--- config.mk ---
export PLATFORM = ihp-sg13g2
export DESIGN_NAME = ufm_acc
export DESIGN_NICKNAME = d
export VERILOG_FILES = /design/src/rtl/ufm_pkg.sv /design/src/rtl/ufm_acc.sv
export SDC_FILE = /design/constraint.sdc
export NUM_CORES = 1
export LEC_CHECK = 0
export BUFFER_PORTS_ARGS = -buffer_cell sg13g2_buf_2
export CORE_AREA = 20 20 83 86
export DETAILED_ROUTE_END_ITERATION = 10
export DIE_AREA = 0 0 103 106
export PLACE_DENSITY = 0.74
export SLEW_MARGIN = 30
export SYNTH_ARGS = -nofsm -noshare
export SYNTH_HDL_FRONTEND = slang
export SYNTH_SLANG_ARGS = --single-unit
--- constraint.sdc ---
create_clock -name clk -period 1.6 [get_ports clk]
set_input_delay 0 -clock clk [delete_from_list [all_inputs] [get_ports clk]]
set_output_delay 0 -clock clk [all_outputs]
set_load 0.1 [all_outputs]
--- src/rtl/ufm_pkg.sv ---
// ---------------------------------------------------------------------------
// ufm_pkg
// Constants and types shared between the unsigned fixed-width multiplier
// (ufm) and its downstream accumulator (ufm_acc).
//   OPW         : operand width of each ufm input.
//   PW_DEF      : default product width (2 x OPW).
//   N_TERMS_DEF : default number of products per vector.
//   acc_state_t : accumulator FSM state encoding.
//   min_aw()    : smallest accumulator width that cannot wrap for a vector.
// ---------------------------------------------------------------------------
package ufm_pkg;

   localparam int OPW         = 3;
   localparam int PW_DEF      = 2 * OPW;
   localparam int N_TERMS_DEF = 4;

   typedef enum logic [1:0] {
      IDLE  = 2'd0,
      ACCUM = 2'd1,
      DONE  = 2'd2
   } acc_state_t;

   // A sum of n products of pw bits each needs pw + ceil(log2(n)) bits.
   function automatic int min_aw(input int pw, input int n_terms);
      return pw + $clog2(n_terms);
   endfunction

endpackage

--- src/rtl/ufm_acc.sv ---
// ---------------------------------------------------------------------------
// ufm_acc
// Accumulates up to N_TERMS unsigned products from the ufm multiplier into a
// dot-product sum, then offers sum, term count and overflow flag downstream.
//
// Ports
//   clk        : clock, rising edge
//   rst        : asynchronous active-high reset
//   clear      : synchronous abort, drops the partial vector
//   in_valid   : product available
//   in_ready   : block accepts a product this cycle (not in DONE)
//   in_data    : unsigned product, PW bits
//   in_last    : current product ends the vector early
//   out_valid  : result available
//   out_ready  : consumer takes the result
//   out_sum    : accumulated sum modulo 2^AW
//   out_count  : number of terms in out_sum
//   out_ovf    : carry out of bit AW-1 occurred during this vector
// ---------------------------------------------------------------------------
module ufm_acc
   import ufm_pkg::*;
#(
   parameter int PW      = PW_DEF,
   parameter int AW      = 8,
   parameter int N_TERMS = N_TERMS_DEF,
   parameter int CW      = 3
) (
   input  logic          clk,
   input  logic          rst,
   input  logic          clear,
   input  logic          in_valid,
   output logic          in_ready,
   input  logic [PW-1:0] in_data,
   input  logic          in_last,
   output logic          out_valid,
   input  logic          out_ready,
   output logic [AW-1:0] out_sum,
   output logic [CW-1:0] out_count,
   output logic          out_ovf
);

   // Zero-extending AW+1 bit add; bit AW is the carry out of the accumulator.
   function automatic logic [AW:0] add_carry(input logic [AW-1:0] a,
                                             input logic [PW-1:0] b);
      return {1'b0, a} + (AW+1)'(b);
   endfunction

   acc_state_t    state_q, state_d;
   logic [AW-1:0] acc_q, acc_d;
   logic [CW-1:0] cnt_q, cnt_d;
   logic          ovf_q, ovf_d;

   logic          accept;
   logic          take;
   logic [AW:0]   sum_ext;
   logic [CW-1:0] cnt_inc;

   assign in_ready  = (state_q != DONE);
   assign out_valid = (state_q == DONE);
   assign accept    = in_valid && in_ready;
   assign take      = out_valid && out_ready;
   assign sum_ext   = add_carry(acc_q, in_data);
   assign cnt_inc   = cnt_q + CW'(1);

   // The result registers double as the output holding registers: nothing
   // writes them in DONE except a take, so they stay stable under backpressure.
   assign out_sum   = acc_q;
   assign out_count = cnt_q;
   assign out_ovf   = ovf_q;

   // Next-state and accumulator update
   always_comb begin
      state_d = state_q;
      acc_d   = acc_q;
      cnt_d   = cnt_q;
      ovf_d   = ovf_q;

      if (clear) begin
         // Abort wins over everything, including a product offered this cycle.
         state_d = IDLE;
         acc_d   = '0;
         cnt_d   = '0;
         ovf_d   = 1'b0;
      end else begin
         unique case (state_q)
            IDLE: begin
               if (accept) begin
                  acc_d   = AW'(in_data);
                  cnt_d   = CW'(1);
                  ovf_d   = 1'b0;
                  state_d = (in_last || (N_TERMS == 1)) ? DONE : ACCUM;
               end
            end
            ACCUM: begin
               if (accept) begin
                  acc_d = sum_ext[AW-1:0];
                  ovf_d = ovf_q | sum_ext[AW];
                  cnt_d = cnt_inc;
                  if (in_last || (cnt_inc == CW'(N_TERMS))) begin
                     state_d = DONE;
                  end
               end
            end
            DONE: begin
               // in_ready is low here, so in_data/in_last are ignored; the
               // earliest new accept is the cycle after the take.
               if (take) begin
                  state_d = IDLE;
                  acc_d   = '0;
                  cnt_d   = '0;
                  ovf_d   = 1'b0;
               end
            end
            default: begin
               state_d = IDLE;
               acc_d   = '0;
               cnt_d   = '0;
               ovf_d   = 1'b0;
            end
         endcase
      end
   end

   // State and accumulator registers
   always_ff @(posedge clk or posedge rst) begin
      if (rst) begin
         state_q <= IDLE;
         acc_q   <= '0;
         cnt_q   <= '0;
         ovf_q   <= 1'b0;
      end else begin
         state_q <= state_d;
         acc_q   <= acc_d;
         cnt_q   <= cnt_d;
         ovf_q   <= ovf_d;
      end
   end

endmodule

* Word-level counts from Yosys, hierarchy flattened
Cells that the tools add are included. Widths: inputs -> output; s select.
Storage, ports and cells: flip-flop bits (word level) 14, output and inout port bits 14, logic and storage cells 43
Cells by class: add/subtract/negate cells 2, eq/ne operators 8, muxes and demuxes 22, bitwise logic cells 1, reduce and logical (&&, ||, !) cells 6
Operator list (count):
- $mux 8 | 4
- $pmux 8 s3 | 1
- $mux 2 | 6
- $mux 3 | 4
- $add 8x6->9 | 1
- $ne 3x3->1 const B | 3
- $pmux 3 s3 | 1
- $pmux 2 s3 | 1
- $mux 1 | 4
- $reduce_and 4->1 | 1
- $add 3x1->3 const B | 1
- $eq 3x3->1 const B | 1
- $ne 3x2->1 const B | 1
- $pmux 1 s3 | 1
- $reduce_and 3->1 | 1
- $eq 2x1->1 const B | 1
- $eq 2x2->1 const B | 1
- $logic_and 1x1->1 | 2
- $logic_not 2->1 | 1
- $ne 2x2->1 const B | 1
- $logic_or 1x1->1 | 1
- $or 1x1->1 | 1

* Logic depth before layout (Yosys ltp)
Gate-level depths: netlist of the first run.
depth in word-level cells 7, mapped depth 8, mapped depth without buffers 6

* Worst setup path before layout of the first run
OpenSTA, ideal clock, no wires.
path kind register -> register, from reg acc_q[0], in the netlist out_sum[0], to reg ovf_q, in the netlist out_ovf, arrival 1.577 ns, required time 1.475 ns, path slack -0.102 ns, cell stages (with the launch flop) 7, path buffers 0, clock period less this slack 1.702 ns, path through dfrbpq_1 -> nand3_1 -> a221oi_1 -> a21o_1 -> and3_1 -> nand3_1 -> a21oi_1
On the way: cells in the longest elaborated chain, start to end 5
RTL lines:
- start: declaration | line ufm_acc.sv:49 | logic [AW-1:0] acc_q, acc_d;
- start signal: assignment | line ufm_acc.sv:128 | acc_q <= '0;
- start signal: assignment | line ufm_acc.sv:133 | acc_q <= acc_d;
- $add 8x6->9 | line ufm_acc.sv:45 | return {1'b0, a} + (AW+1)'(b);
- $or 1x1->1 | line ufm_acc.sv:97 | ovf_d = ovf_q | sum_ext[AW];
- $mux 1 | line ufm_acc.sv:95 | if (accept) begin
- $pmux 1 s3 | line ufm_acc.sv:85 | unique case (state_q)
- $mux 1 | line ufm_acc.sv:78 | if (clear) begin
- end signal: assignment | line ufm_acc.sv:135 | ovf_q <= ovf_d;
- end: declaration | line ufm_acc.sv:51 | logic ovf_q, ovf_d;
Every way passes these cells. The select of a mux whose other input is x is not followed. A chain may end at the register's enable or synchronous reset.

* Worst setup path in the final report of the first run
from reg acc_q[0], in the netlist out_sum[0], to reg acc_q[7], in the netlist out_sum[7]
On the way: cells in the longest elaborated chain, start to end 4
RTL lines (line):
- $add 8x6->9 | ufm_acc.sv:45
- $mux 8 | ufm_acc.sv:95
- $pmux 8 s3 | ufm_acc.sv:85
- $mux 8 | ufm_acc.sv:78
Every way passes these cells. The select of a mux whose other input is x is not followed.

==> summary.md, run 1 <==
| Metric | Value |
|---|---|
| Most common cell in the netlist | `o21ai_1` |
| Antenna Cells | `0` |
| R2R Setup Slk | `0.13 ns` |
| Worst reg2reg startpoint | `out_sum[0]` |
| Worst Skew | `0.00277 ns` |
| Final Max Slew Viols | `0` |
| Worst setup SP type | `flop` |
| # fillers | `233` |
| CTS tree | `built` |
| Pin count of the biggest net entering global routing | `9` |
| Via count | `1072` |
| PortBufs | `25` |
| Io pins | `26` |
| Sequential area share after synthesis | `0.371` |
| Timing endpoint of the critical path | `out_sum[7]` |
| CP Class | `reg -> reg` |
| Global-route total usage across every layer | `0.0522` |
| PwrDens | `423 nW/um^2` |
| Commonest register cell after synthesis | `dfrbpq_1` |
| Initial Util | `0.489` |
| Fraction of layout cells with a size suffix above 1 | `0.200` |
| First-pass GRT wire length | `6360 microns` |
| TNS Setup | `0 ns` |
| H-Tree Depth | `1` |
| Max-fanout violation count | `0` |
| Die area | `10900 sq um` |
| Reg clk slew, reported paths | `0.09 ns` |
| Final setup viols | `0` |
| Distinct cells, synth | `24` |
| Worst Hold Class | `in -> reg` |
| Count of buffer and inverter cells on the critical path | `0` |
| Vias in the first global route | `1072` |
| Status | `completed` |
| Clock buffer count from CTS | `3` |
| Syn Area/Cell | `13.1 sq um` |
| Syn Std Cell Area | `1850 sq um` |
| Synth-to-Final Area Change | `16.6%` |
| R2R cell count | `6` |
| Max-cap check violation count | `0` |
| Leakage | `107 nW` |
| Row count | `16` |
| Core Box Area | `3770 sq um` |
| Synth area leaders | `dfrbpq_1, o21ai_1, nand2_1, nor2_1, a21oi_1` |
| Critical path, cell by cell | `nand3_1 > a221oi_1 > a21oi_2 > o21ai_1 > a21oi_1 > nor3_1` |
| N_taps | `0` |
| Yosys reg bits | `14` |
| Crit path max-delay family | `compound AO/OA/AOI/OAI gates` |
| Synth top area share | `0.371` |
| DP Area | `2100 sq um` |
| GP Congestion | `0.515` |
| Cells after synthesis | `141` |
| 1st-iter DRT viols | `70` |
| Total Wirelength | `3990 microns` |
| Routed len/inst | `22.8 microns` |
| Worst slew pin tran | `0.343 ns` |
| WP data required | `1.65 ns` |
| Hold depth | `3` |
| Yosys Warn Count | `1` |
| Total power | `0.912 mW` |
| Core Util, Final | `0.571` |
| Cell area after layout | `2150 sq um` |
| Worst vdd ir | `2750 uV` |
| Overflow after GRT | `0` |
| Antenna violation net count after detailed routing | `0` |
| Worst path slowest cell | `a221oi_1` |
| Nets@finish | `188` |
| CTS Sinks | `14` |
| Skew-Pair Late Insertion Delay | `0.18 ns` |
| Crit path from | `out_sum[0]` |
| Period utilization | `0.918` |
| Initial antenna violation count | `0` |
| CP Depth | `6` |
| Die Height | `106 microns` |
| Chip width | `103 microns` |
| Post CTS Setup Buffer Count | `0` |
| Syn_nets | `153` |
| RSZ-0062 raised after global routing | `false` |
| Worst flop-to-flop path endpoint | `out_sum[7]` |
| DRT Pass-1 Iters | `4` |
| Number of vias per cell | `6.13` |
| Relative slew slack | `0.863` |
| Post-synth top cells | `o21ai_1, nand2_1, nor2_1` |
| DRC Markers | `0` |
| Final HPWL DP | `3130 microns` |
| WP data arrival | `1.52 ns` |
| CP max FO | `7` |
| Hold Fails Final Rpt | `0` |
| Root Buffer | `buf_2` |
| Fmax achieved | `681 MHz` |
| Setup crit end kind | `flop` |
| Clock buffer depth | `2` |
| Post-synth top area cell | `dfrbpq_1` |
| Time the worst path needs with I/O delays and setup | `1.47 ns` |
| Peak per-stage delay on the critical path | `0.34 ns` |
## stage by stage
stage	hold WS (ns)	setup WS, ns	std cells
after global routing	0.0584	0.0172	175
after CTS	0.0462	0.144	175
final	0.0516	0.131	175
after floorplan	0.0559	0.0309	141
after global placement	0.156	0.261	170
after detailed placement	0.161	0.207	170
## state kept, by name, summed over array words and instances (netlist names)
signal / flops
out_sum: 8
out_count: 3
state_q: 2
out_ovf: 1
## metal layers
| layer | track usage | routed length (microns) |
|---|---|---|
| Metal5 | 0 | 0 |
| Metal4 | 0.00184 | 102 |
| Metal3 | 0.0774 | 1690 |
| Metal2 | 0.139 | 2190 |
## worst register-to-register path: cells and delay by family, from the launching register on
family           cells  stage delay [ns]
flip-flops           1             0.24
AND/OR/NAND/NOR      2             0.27
AO/OA/AOI/OAI        4             0.83
## what timing repair did
| item | CTS | global route |
|---|---|---|
| hold endpoints to repair | 1 | 0 |
| setup endpoints to repair | 0 | 0 |
| hold buffers | 1 | 0 |
| gates resized for setup | 0 | 0 |
## cell families (layout without fill, tap and decap cells)
kind of cell,Yosys count,after routing,synth area share
simple gates,65,65,0.296
compound gates,42,42,0.229
buf+inv,15,49,0.0531
flops,14,14,0.371
mux,5,5,0.0511
## how the worst min path moves through the flow
stage,startpoint,to,slack (ns)
floorplan,clear,state_q[1],0.06
global placement,clear,state_q[1],0.16
detailed placement,clear,state_q[1],0.16
CTS,in_data[1],out_sum[1],0.05
global route,in_data[1],out_sum[1],0.06
finish,in_data[1],out_sum[1],0.05
## report_power, final
part	switching (mW)	total, mW	internal [mW]
combinational	0.189	0.263	0.0743
clock	0.0753	0.120	0.0449
sequential	0.0240	0.528	0.504
## area by class of cell
cell class,instances,area (sq um),share of cell area
Multi-Input combinational cell,112,1060,0.494
Sequential cell,14,691,0.321
Timing Repair Buffer,35,310,0.144
Inverter,10,54.4,0.0253
Clock buffer,4,34.5,0.0160
## layout by cell type (no fill, tap or decap), drive strengths merged
cell type     n
buf          38
o21ai        20
nand2        18
nor2         18
dfrbpq       14
inv          10
a21oi        10
nand3         9
a21o          6
a22oi         5
nor3          5
mux2          5
or2           4
nor4          3
and2          2
and3          2
a221oi        1
and4          1
nand3b        1
nor2b         1
nand2b        1
dlygate4sd3   1
No activity file was read; power rests on OpenSTA's default activity.
==> run 2, diff against run 1 <==
--- a/config.mk
+++ b/config.mk
@@ -5,11 +5,15 @@
 export SDC_FILE = /design/constraint.sdc
 export NUM_CORES = 1
 export LEC_CHECK = 0
+export ABC_AREA = 1
 export BUFFER_PORTS_ARGS = -buffer_cell sg13g2_buf_2
-export CORE_AREA = 20 20 83 86
+export CELL_PAD_IN_SITES_DETAIL_PLACEMENT = 0
+export CELL_PAD_IN_SITES_GLOBAL_PLACEMENT = 1
+export CORE_MARGIN = 20
+export CORE_UTILIZATION = 39
 export DETAILED_ROUTE_END_ITERATION = 10
-export DIE_AREA = 0 0 103 106
-export PLACE_DENSITY = 0.74
+export HOLD_SLACK_MARGIN = 0.06
+export PLACE_DENSITY = 0.82
 export SLEW_MARGIN = 30
 export SYNTH_ARGS = -nofsm -noshare
 export SYNTH_HDL_FRONTEND = slang
==> run 2 against run 1 <==
- clock skew is 0.0089 ns higher
- sequential share of layout area increased by 3.1 points
- global-route usage fell by 0.84 points
- synthesized cell count decreased by 17%
- combinational power rose by 95%
- setup slack better by 0.18 ns
- cell area shrank 9.6%
- utilization decreased by 6.3 points
- register-to-register slack improved by 0.18 ns
- routed wire length down 20%
- clock power down 8%
- power increased by 34%
- critical path type unchanged
==> summary.md, run 2 <==
| Metric | Value |
|---|---|
| Synth top area share | `0.436 (+0.0642)` |
| DP Area | `1820 sq um (-13%)` |
| Overflow after GRT | `0 (unchanged)` |
| Total Wirelength | `3200 microns (-20%)` |
| Pin count of the biggest net entering global routing | `9 (unchanged)` |
| H-Tree Depth | `1 (unchanged)` |
| Final HPWL DP | `2620 microns (-16%)` |
| Initial Util | `0.411 (-0.0784)` |
| # fillers | `231 (-0.86%)` |
| Most frequent cells in the layout | `buf_2, nand2_1, nor2_1, dfrbpq_1, inv_1` |
| CP max FO | `7 (unchanged)` |
| Pre-CTS WS | `0.350 ns (+0.144 ns)` |
| WP data arrival | `1.33 ns (-0.19 ns)` |
| RSZ-0062 raised after global routing | `false` |
| Chip width | `104 microns (+0.53%)` |
| Status | `completed` |
| Crit path from | `state_q[1]` |
| Synth-to-Final Area Change | `23.6%` |
| Flip-flop count of the largest register after layout | `8 (unchanged)` |
| Most common cell in the netlist | `nand2_1` |
| R2R cell count | `10 (+4)` |
| CP Class | `reg -> reg` |
| Number of vias per cell | `5.48 (-10%)` |
| Hold-fix buffers, CTS | `6 (+5)` |
| Row count | `16 (unchanged)` |
| Antenna violation net count after detailed routing | `0 (unchanged)` |
| Antenna Cells | `0 (unchanged)` |
| Fmax achieved | `775 MHz (+14%)` |
| PwrDens | `627 nW/um^2 (+48%)` |
| WP data required | `1.64 ns (about the same)` |
| Syn Area/Cell | `13.5 sq um (+2.8%)` |
| Via count | `839 (-22%)` |
| DRC Markers | `0 (unchanged)` |
| R2R Setup Slk | `0.31 ns (+0.18 ns)` |
| Setup crit end kind | `flop` |
| GP Congestion | `0.505 (-1.8%)` |
| WL Metal2 | `1860 microns (-15%)` |
| Post CTS Setup Buffer Count | `0 (unchanged)` |
| Max Used Layer | `Metal4` |
| Relative slew slack | `0.888 (+0.0244)` |
| Core Box Area | `3830 sq um (+1.5%)` |
| Worst setup SP type | `flop` |
| Hold Fails Final Rpt | `0 (unchanged)` |
| Clock buffer depth | `2 (unchanged)` |
| Syn_nets | `129 (-16%)` |
| Detail Route Metal3 WL | `1310 microns (-22%)` |
| Cells after synthesis | `117 (-17%)` |
| Post-CTS sizing | `0 (unchanged)` |
| Root Buffer | `buf_2` |
| CTS Sinks | `14 (unchanged)` |
| Syn Std Cell Area | `1570 sq um (-15%)` |
| Worst vdd ir | `3660 uV (+33%)` |
| Worst Skew | `0.0116 ns (+0.00885 ns)` |
| Hold depth | `4 (+1)` |
| Time the worst path needs with I/O delays and setup | `1.29 ns (-0.179 ns)` |
| Commonest register cell after synthesis | `dfrbpq_1` |
| Die area | `10700 sq um (-1.8%)` |
| Distinct cells, synth | `17 (-29%)` |
| N_taps | `0 (unchanged)` |
| Worst reg2reg startpoint | `state_q[1]` |
| Vias in the first global route | `910 (-15%)` |
| Sequential area share after synthesis | `0.436 (+0.0642)` |
| Final setup viols | `0 (unchanged)` |
| PortBufs | `25 (unchanged)` |
| Final WS setup | `0.310 ns (+0.179 ns)` |
| 1st-iter DRT viols | `40 (-43%)` |
| Metal4 Wirelength | `22 microns (-78%)` |
| Fraction of layout cells with a size suffix above 1 | `0.281 (+0.0810)` |
| Skew-Pair Late Insertion Delay | `0.18 ns (about the same)` |
| Post-synth top cells | `nand2_1, nor2_1, dfrbpq_1` |
| Worst flop-to-flop path endpoint | `out_count[1]` |
| Yosys Warn Count | `1 (unchanged)` |
| Nets@finish | `167 (-11%)` |
| Initial antenna violation count | `0 (unchanged)` |
| Worst Hold Class | `in -> reg` |
| Die Height | `104 microns (-2.3%)` |
| Leakage | `127 nW (+19%)` |
| CTS tree | `built` |
| Max-fanout violation count | `0 (unchanged)` |
| Final Non-Filler Cells | `153 (-13%)` |
| DRT Pass-1 Iters | `4 (unchanged)` |
| Hold slack | `0.0813 ns (+0.0296 ns)` |
| Max-cap check violation count | `0 (unchanged)` |
| Cell area after layout | `1950 sq um (-9.6%)` |
| Yosys reg bits | `14 (unchanged)` |
| Synth area leaders | `dfrbpq_1, nand2_1, nor2_1, nand2_2, a21oi_1` |
| Io pins | `26 (unchanged)` |
| TNS Setup | `0 ns (unchanged)` |
| First-pass GRT wire length | `5210 microns (-18%)` |
| Global-route total usage across every layer | `0.0438 (-0.00837)` |
| Timing endpoint of the critical path | `out_count[1]` |
| Commonest non-fill, non-tap cell in the layout | `buf_2` |
| Placed insts | `144 (-15%)` |
| Clock buffer count from CTS | `3 (unchanged)` |
| Routed len/inst | `20.9 microns (-8.3%)` |
| Reg clk slew, reported paths | `0.09 ns (about the same)` |
| Final Max Slew Viols | `0 (unchanged)` |
| Period utilization | `0.806 (-0.112)` |
| Post-synth top area cell | `dfrbpq_1` |
| Worst slew pin tran | `0.282 ns (-0.0612 ns)` |
run 2: cell families (layout without fill, tap and decap cells):
group                     Yosys count  count (layout)  synth area share
DFF                                14              14             0.436
buffers and inverters              14              50            0.0518
xor gates and xnor gates            5               5            0.0461
AOI/OAI and AO/OA                  24              24             0.147
and+or+nand+nor                    60              60             0.319
run 2: worst min-delay path by stage:
stage	start	to	slack [ns]
floorplan	in_data[1]	out_sum[1]	0.11
global placement	in_data[1]	out_sum[1]	0.19
detailed placement	in_data[1]	out_sum[1]	0.20
CTS	in_data[3]	out_sum[3]	0.08
global route	in_data[4]	out_sum[4]	0.08
finish	in_data[3]	out_sum[3]	0.08
run 2: layout make-up:
cell class	count	area, sq um	share of cell area
Multi-Input combinational cell	89	807	0.415
Sequential cell	14	686	0.352
Timing Repair Buffer	34	348	0.179
Inverter	13	78.0	0.0401
Clock buffer	3	27.2	0.0140
run 2: critical path: stages, from the launching register on:
cell      delay [ns]
dfrbpq_1        0.24
inv_1           0.05
nor2_2          0.08
inv_4           0.04
nor3_1          0.08
inv_1           0.05
o21ai_1         0.05
buf_1           0.17
buf_2           0.15
nor2_1          0.10
nor3_1          0.13
run 2: power by group:
group | total (mW) | switching (mW) | internal [mW]
registers | 0.598 | 0.0425 | 0.555
clock network | 0.110 | 0.0724 | 0.0380
logic | 0.513 | 0.382 | 0.131
run 2: metrics by stage:
| step | power (mW) | util |
|---|---|---|
| 4_1_cts | 1.23 | 0.508 |
| 3_5_place_dp | 1.12 | 0.475 |
| 6_report | 1.22 | 0.508 |
| 3_3_place_gp | 1.11 | 0.475 |
| 5_1_grt | 1.28 | 0.508 |
| 2_1_floorplan | 1.00 | - |
run 2: per-layer routing:
layer | track usage | up-vias
Metal1 | - | 463
Metal2 | 0.119 | 368
Metal3 | 0.0639 | 8
Metal4 | 0 | 0
Metal5 | 0 | -
==> run 3, diff against run 2 <==
--- a/config.mk
+++ b/config.mk
@@ -5,15 +5,15 @@
 export SDC_FILE = /design/constraint.sdc
 export NUM_CORES = 1
 export LEC_CHECK = 0
-export ABC_AREA = 1
+export ABC_AREA = 0
 export BUFFER_PORTS_ARGS = -buffer_cell sg13g2_buf_2
 export CELL_PAD_IN_SITES_DETAIL_PLACEMENT = 0
 export CELL_PAD_IN_SITES_GLOBAL_PLACEMENT = 1
 export CORE_MARGIN = 20
-export CORE_UTILIZATION = 39
+export CORE_UTILIZATION = 41
 export DETAILED_ROUTE_END_ITERATION = 10
 export HOLD_SLACK_MARGIN = 0.06
-export PLACE_DENSITY = 0.82
+export PLACE_DENSITY = 0.83
 export SLEW_MARGIN = 30
 export SYNTH_ARGS = -nofsm -noshare
 export SYNTH_HDL_FRONTEND = slang
==> constraint.sdc (replaced) <==
create_clock -name clk -period 1.2 [get_ports clk]
set_input_delay 0 -clock clk [delete_from_list [all_inputs] [get_ports clk]]
set_output_delay 0 -clock clk [all_outputs]
set_load 0.1 [all_outputs]
==> run 3 against run 2 <==
- the run now ends with negative setup slack unresolved
- count of clock-buffer cells in the layout grew 1
- sequential share of layout area down 5.9 points
- clock power up 49%
- die area increased by 7.0%
- routed wire length up 35%
- utilization rose by 4.1 points
- sequential power grew 17%
- largest cell class unchanged
- highest routed layer unchanged
==> summary.md, run 3 (synthesis results as in run 1) <==
| Metric | Value |
|---|---|
| GR peak layer | `Metal2` |
| Antenna Cells | `0 (unchanged)` |
| Row count | `17 (+1)` |
| R2R Setup Slk | `-0.01 ns (-0.32 ns)` |
| Internal Power | `0.855 mW (+18%)` |
| Flip-flop count of the largest register after layout | `8 (unchanged)` |
| DRC Markers | `0 (unchanged)` |
| Relative slew slack | `0.908 (+0.0198)` |
| GRT Metal3 Usage | `0.0830 (+0.0191)` |
| Worst Hold Class | `in -> reg` |
| Leakage | `128 nW (+0.37%)` |
| RSZ-0062 raised after global routing | `true` |
| Clock buffer depth | `2 (unchanged)` |
| Overflow after GRT | `0 (unchanged)` |
| Worst slew pin tran | `0.232 ns (-0.0497 ns)` |
| Min-delay src | `in_valid` |
| Status | `complete, but fails checks` |
| Chip width | `107 microns (+3.5%)` |
| Most frequent cells in the layout | `buf_2, o21ai_1, buf_1, nand2_1, nor2_1` |
| Time the worst path needs with I/O delays and setup | `1.21 ns (-0.0765 ns)` |
| PortBufs | `25 (unchanged)` |
| Metal4 usage | `0 (unchanged)` |
| Timing endpoint of the critical path | `out_sum[3]` |
| Clock power frac | `0.130 (+0.040)` |
| Fraction of layout cells with a size suffix above 1 | `0.233 (-0.0479)` |
| Worst vdd ir | `3750 uV (+2.4%)` |
| Routed len/inst | `22.3 microns (+6.7%)` |
| Initial Util | `0.431 (+0.0198)` |
| Final Max Slew Viols | `0 (unchanged)` |
| Clock buffer count from CTS | `3 (unchanged)` |
| Number of vias per cell | `6.13 (+12%)` |
| Final setup viols | `1 (+1)` |
| Switching Share | `0.319 (-0.0874)` |
| Fmax achieved | `824 MHz (+6.3%)` |
| # fillers | `272 (+18%)` |
| Io pins | `26 (unchanged)` |
| Cell area after layout | `2350 sq um (+21%)` |
| Reg clk slew, reported paths | `0.09 ns (about the same)` |
| Hold Fails Final Rpt | `0 (unchanged)` |
| Root Buffer | `buf_2` |
| DRT Pass-1 Iters | `4 (unchanged)` |
| H-Tree Depth | `1 (unchanged)` |
| CTS tree | `built` |
| Failing checks | `negative setup slack` |
| Worst flop-to-flop path endpoint | `out_sum[3]` |
| Antenna violation net count after detailed routing | `0 (unchanged)` |
| N_taps | `0 (unchanged)` |
| Final WS setup | `-0.0135 ns (-0.323 ns)` |
| GR Metal2 Demand/Resource | `0.140 (+0.0209)` |
| Initial antenna violation count | `0 (unchanged)` |
| Worst Skew | `0.00731 ns (-0.00432 ns)` |
| Logic pwr share | `0.313 (-0.107)` |
| Multi-input gate area | `1080 sq um (+34%)` |
| Synth-to-Final Area Change | `27.4%` |
| Placed insts | `179 (+24%)` |
| CTS Sinks | `14 (unchanged)` |
| Setup crit end kind | `flop` |
| Max-fanout violation count | `0 (unchanged)` |
| Final HPWL DP | `3170 microns (+21%)` |
| Nets@finish | `206 (+23%)` |
| Sequential cell area | `691 sq um (+0.79%)` |
| PwrDens | `534 nW/um^2 (-15%)` |
| Max-cap check violation count | `0 (unchanged)` |
| WP data required | `1.26 ns (-0.38 ns)` |
| R2R cell count | `7 (-3)` |
| Vias in the first global route | `1165 (+28%)` |
| Die area | `11500 sq um (+7.0%)` |
| Pin count of the biggest net entering global routing | `9 (unchanged)` |
| GP Congestion | `0.490 (-3.0%)` |
| Global-route total usage across every layer | `0.0539 (+0.0101)` |
| Period utilization | `1.01 (+0.205)` |
| Worst reg2reg startpoint | `out_sum[1]` |
| WP data arrival | `1.28 ns (-0.05 ns)` |
| Crit path from | `out_sum[1]` |
| First-pass GRT wire length | `6800 microns (+31%)` |
| Skew-Pair Late Insertion Delay | `0.19 ns (about the same)` |
| Via count | `1183 (+41%)` |
| CP Class | `reg -> reg` |
| CP max FO | `6 (-1)` |
| Net switching power | `0.401 mW (-19%)` |
| Sequential share of power | `0.557 (+0.067)` |
| Final Non-Filler Cells | `193 (+26%)` |
| Total Wirelength | `4300 microns (+35%)` |
| Die Height | `107 microns (+3.5%)` |
| 1st-iter DRT viols | `112 (+180%)` |
| Worst setup SP type | `flop` |
| Core Box Area | `4290 sq um (+12%)` |
| DP Area | `2180 sq um (+19%)` |
| Commonest non-fill, non-tap cell in the layout | `buf_2` |
| Hold depth | `4 (unchanged)` |
[run 3: power groups by stage]
stage	logic, mW	registers, mW	clock network, mW
after floorplan	0.153	0.827	0
after global placement	0.362	0.714	0
after detailed placement	0.365	0.716	0
after CTS	0.382	0.698	0.173
after global routing	0.424	0.702	0.189
final	0.393	0.700	0.164
[run 3: repair_timing]
action	in CTS	in global routing
pin swaps	1	4
hold buffers	4	0
setup buffers	2	4
hold endpoints to repair	3	0
setup endpoints to repair	4	9
gates resized for setup	0	8
[run 3: area by class of cell]
type	count	share of cell area
multi-input combinational	112	0.460
sequential	14	0.294
clock buffer	4	0.0146
inverter	10	0.0247
timing repair buffer	53	0.207
[run 3: through the flow]
step | hold WS [ns] | power, mW | util | worst slack, ns | setup TNS (ns)
2_1_floorplan | 0.0559 | 0.980 | - | -0.302 | -1.49
3_3_place_gp | 0.162 | 1.08 | 0.507 | 0.0414 | 0
3_5_place_dp | 0.166 | 1.08 | 0.507 | -0.0135 | -0.0135
4_1_cts | 0.0614 | 1.25 | 0.534 | 0.00592 | 0
5_1_grt | 0.0853 | 1.32 | 0.549 | -0.108 | -0.357
6_report | 0.0772 | 1.26 | 0.549 | -0.0135 | -0.0135
[run 3: routing by layer]
layer,up-vias,wire length (microns)
Metal2,549,2400
Metal1,609,-
Metal5,-,0
Metal4,0,84
Metal3,25,1820
[run 3: worst min path at each step]
stage / end / slack [ns]
after floorplan: state_q[1] / 0.06
after global routing: out_sum[0] / 0.09
after CTS: state_q[1] / 0.06
after detailed placement: state_q[1] / 0.17
after global placement: state_q[1] / 0.16
final: state_q[1] / 0.08
[run 3: critical path, stage by stage (launching register included)]
cell,delay (ns)
dfrbpq_2,0.23
nand3_1,0.12
a221oi_1,0.15
buf_2,0.13
mux2_2,0.18
o21ai_1,0.10
a22oi_1,0.09
o21ai_1,0.10
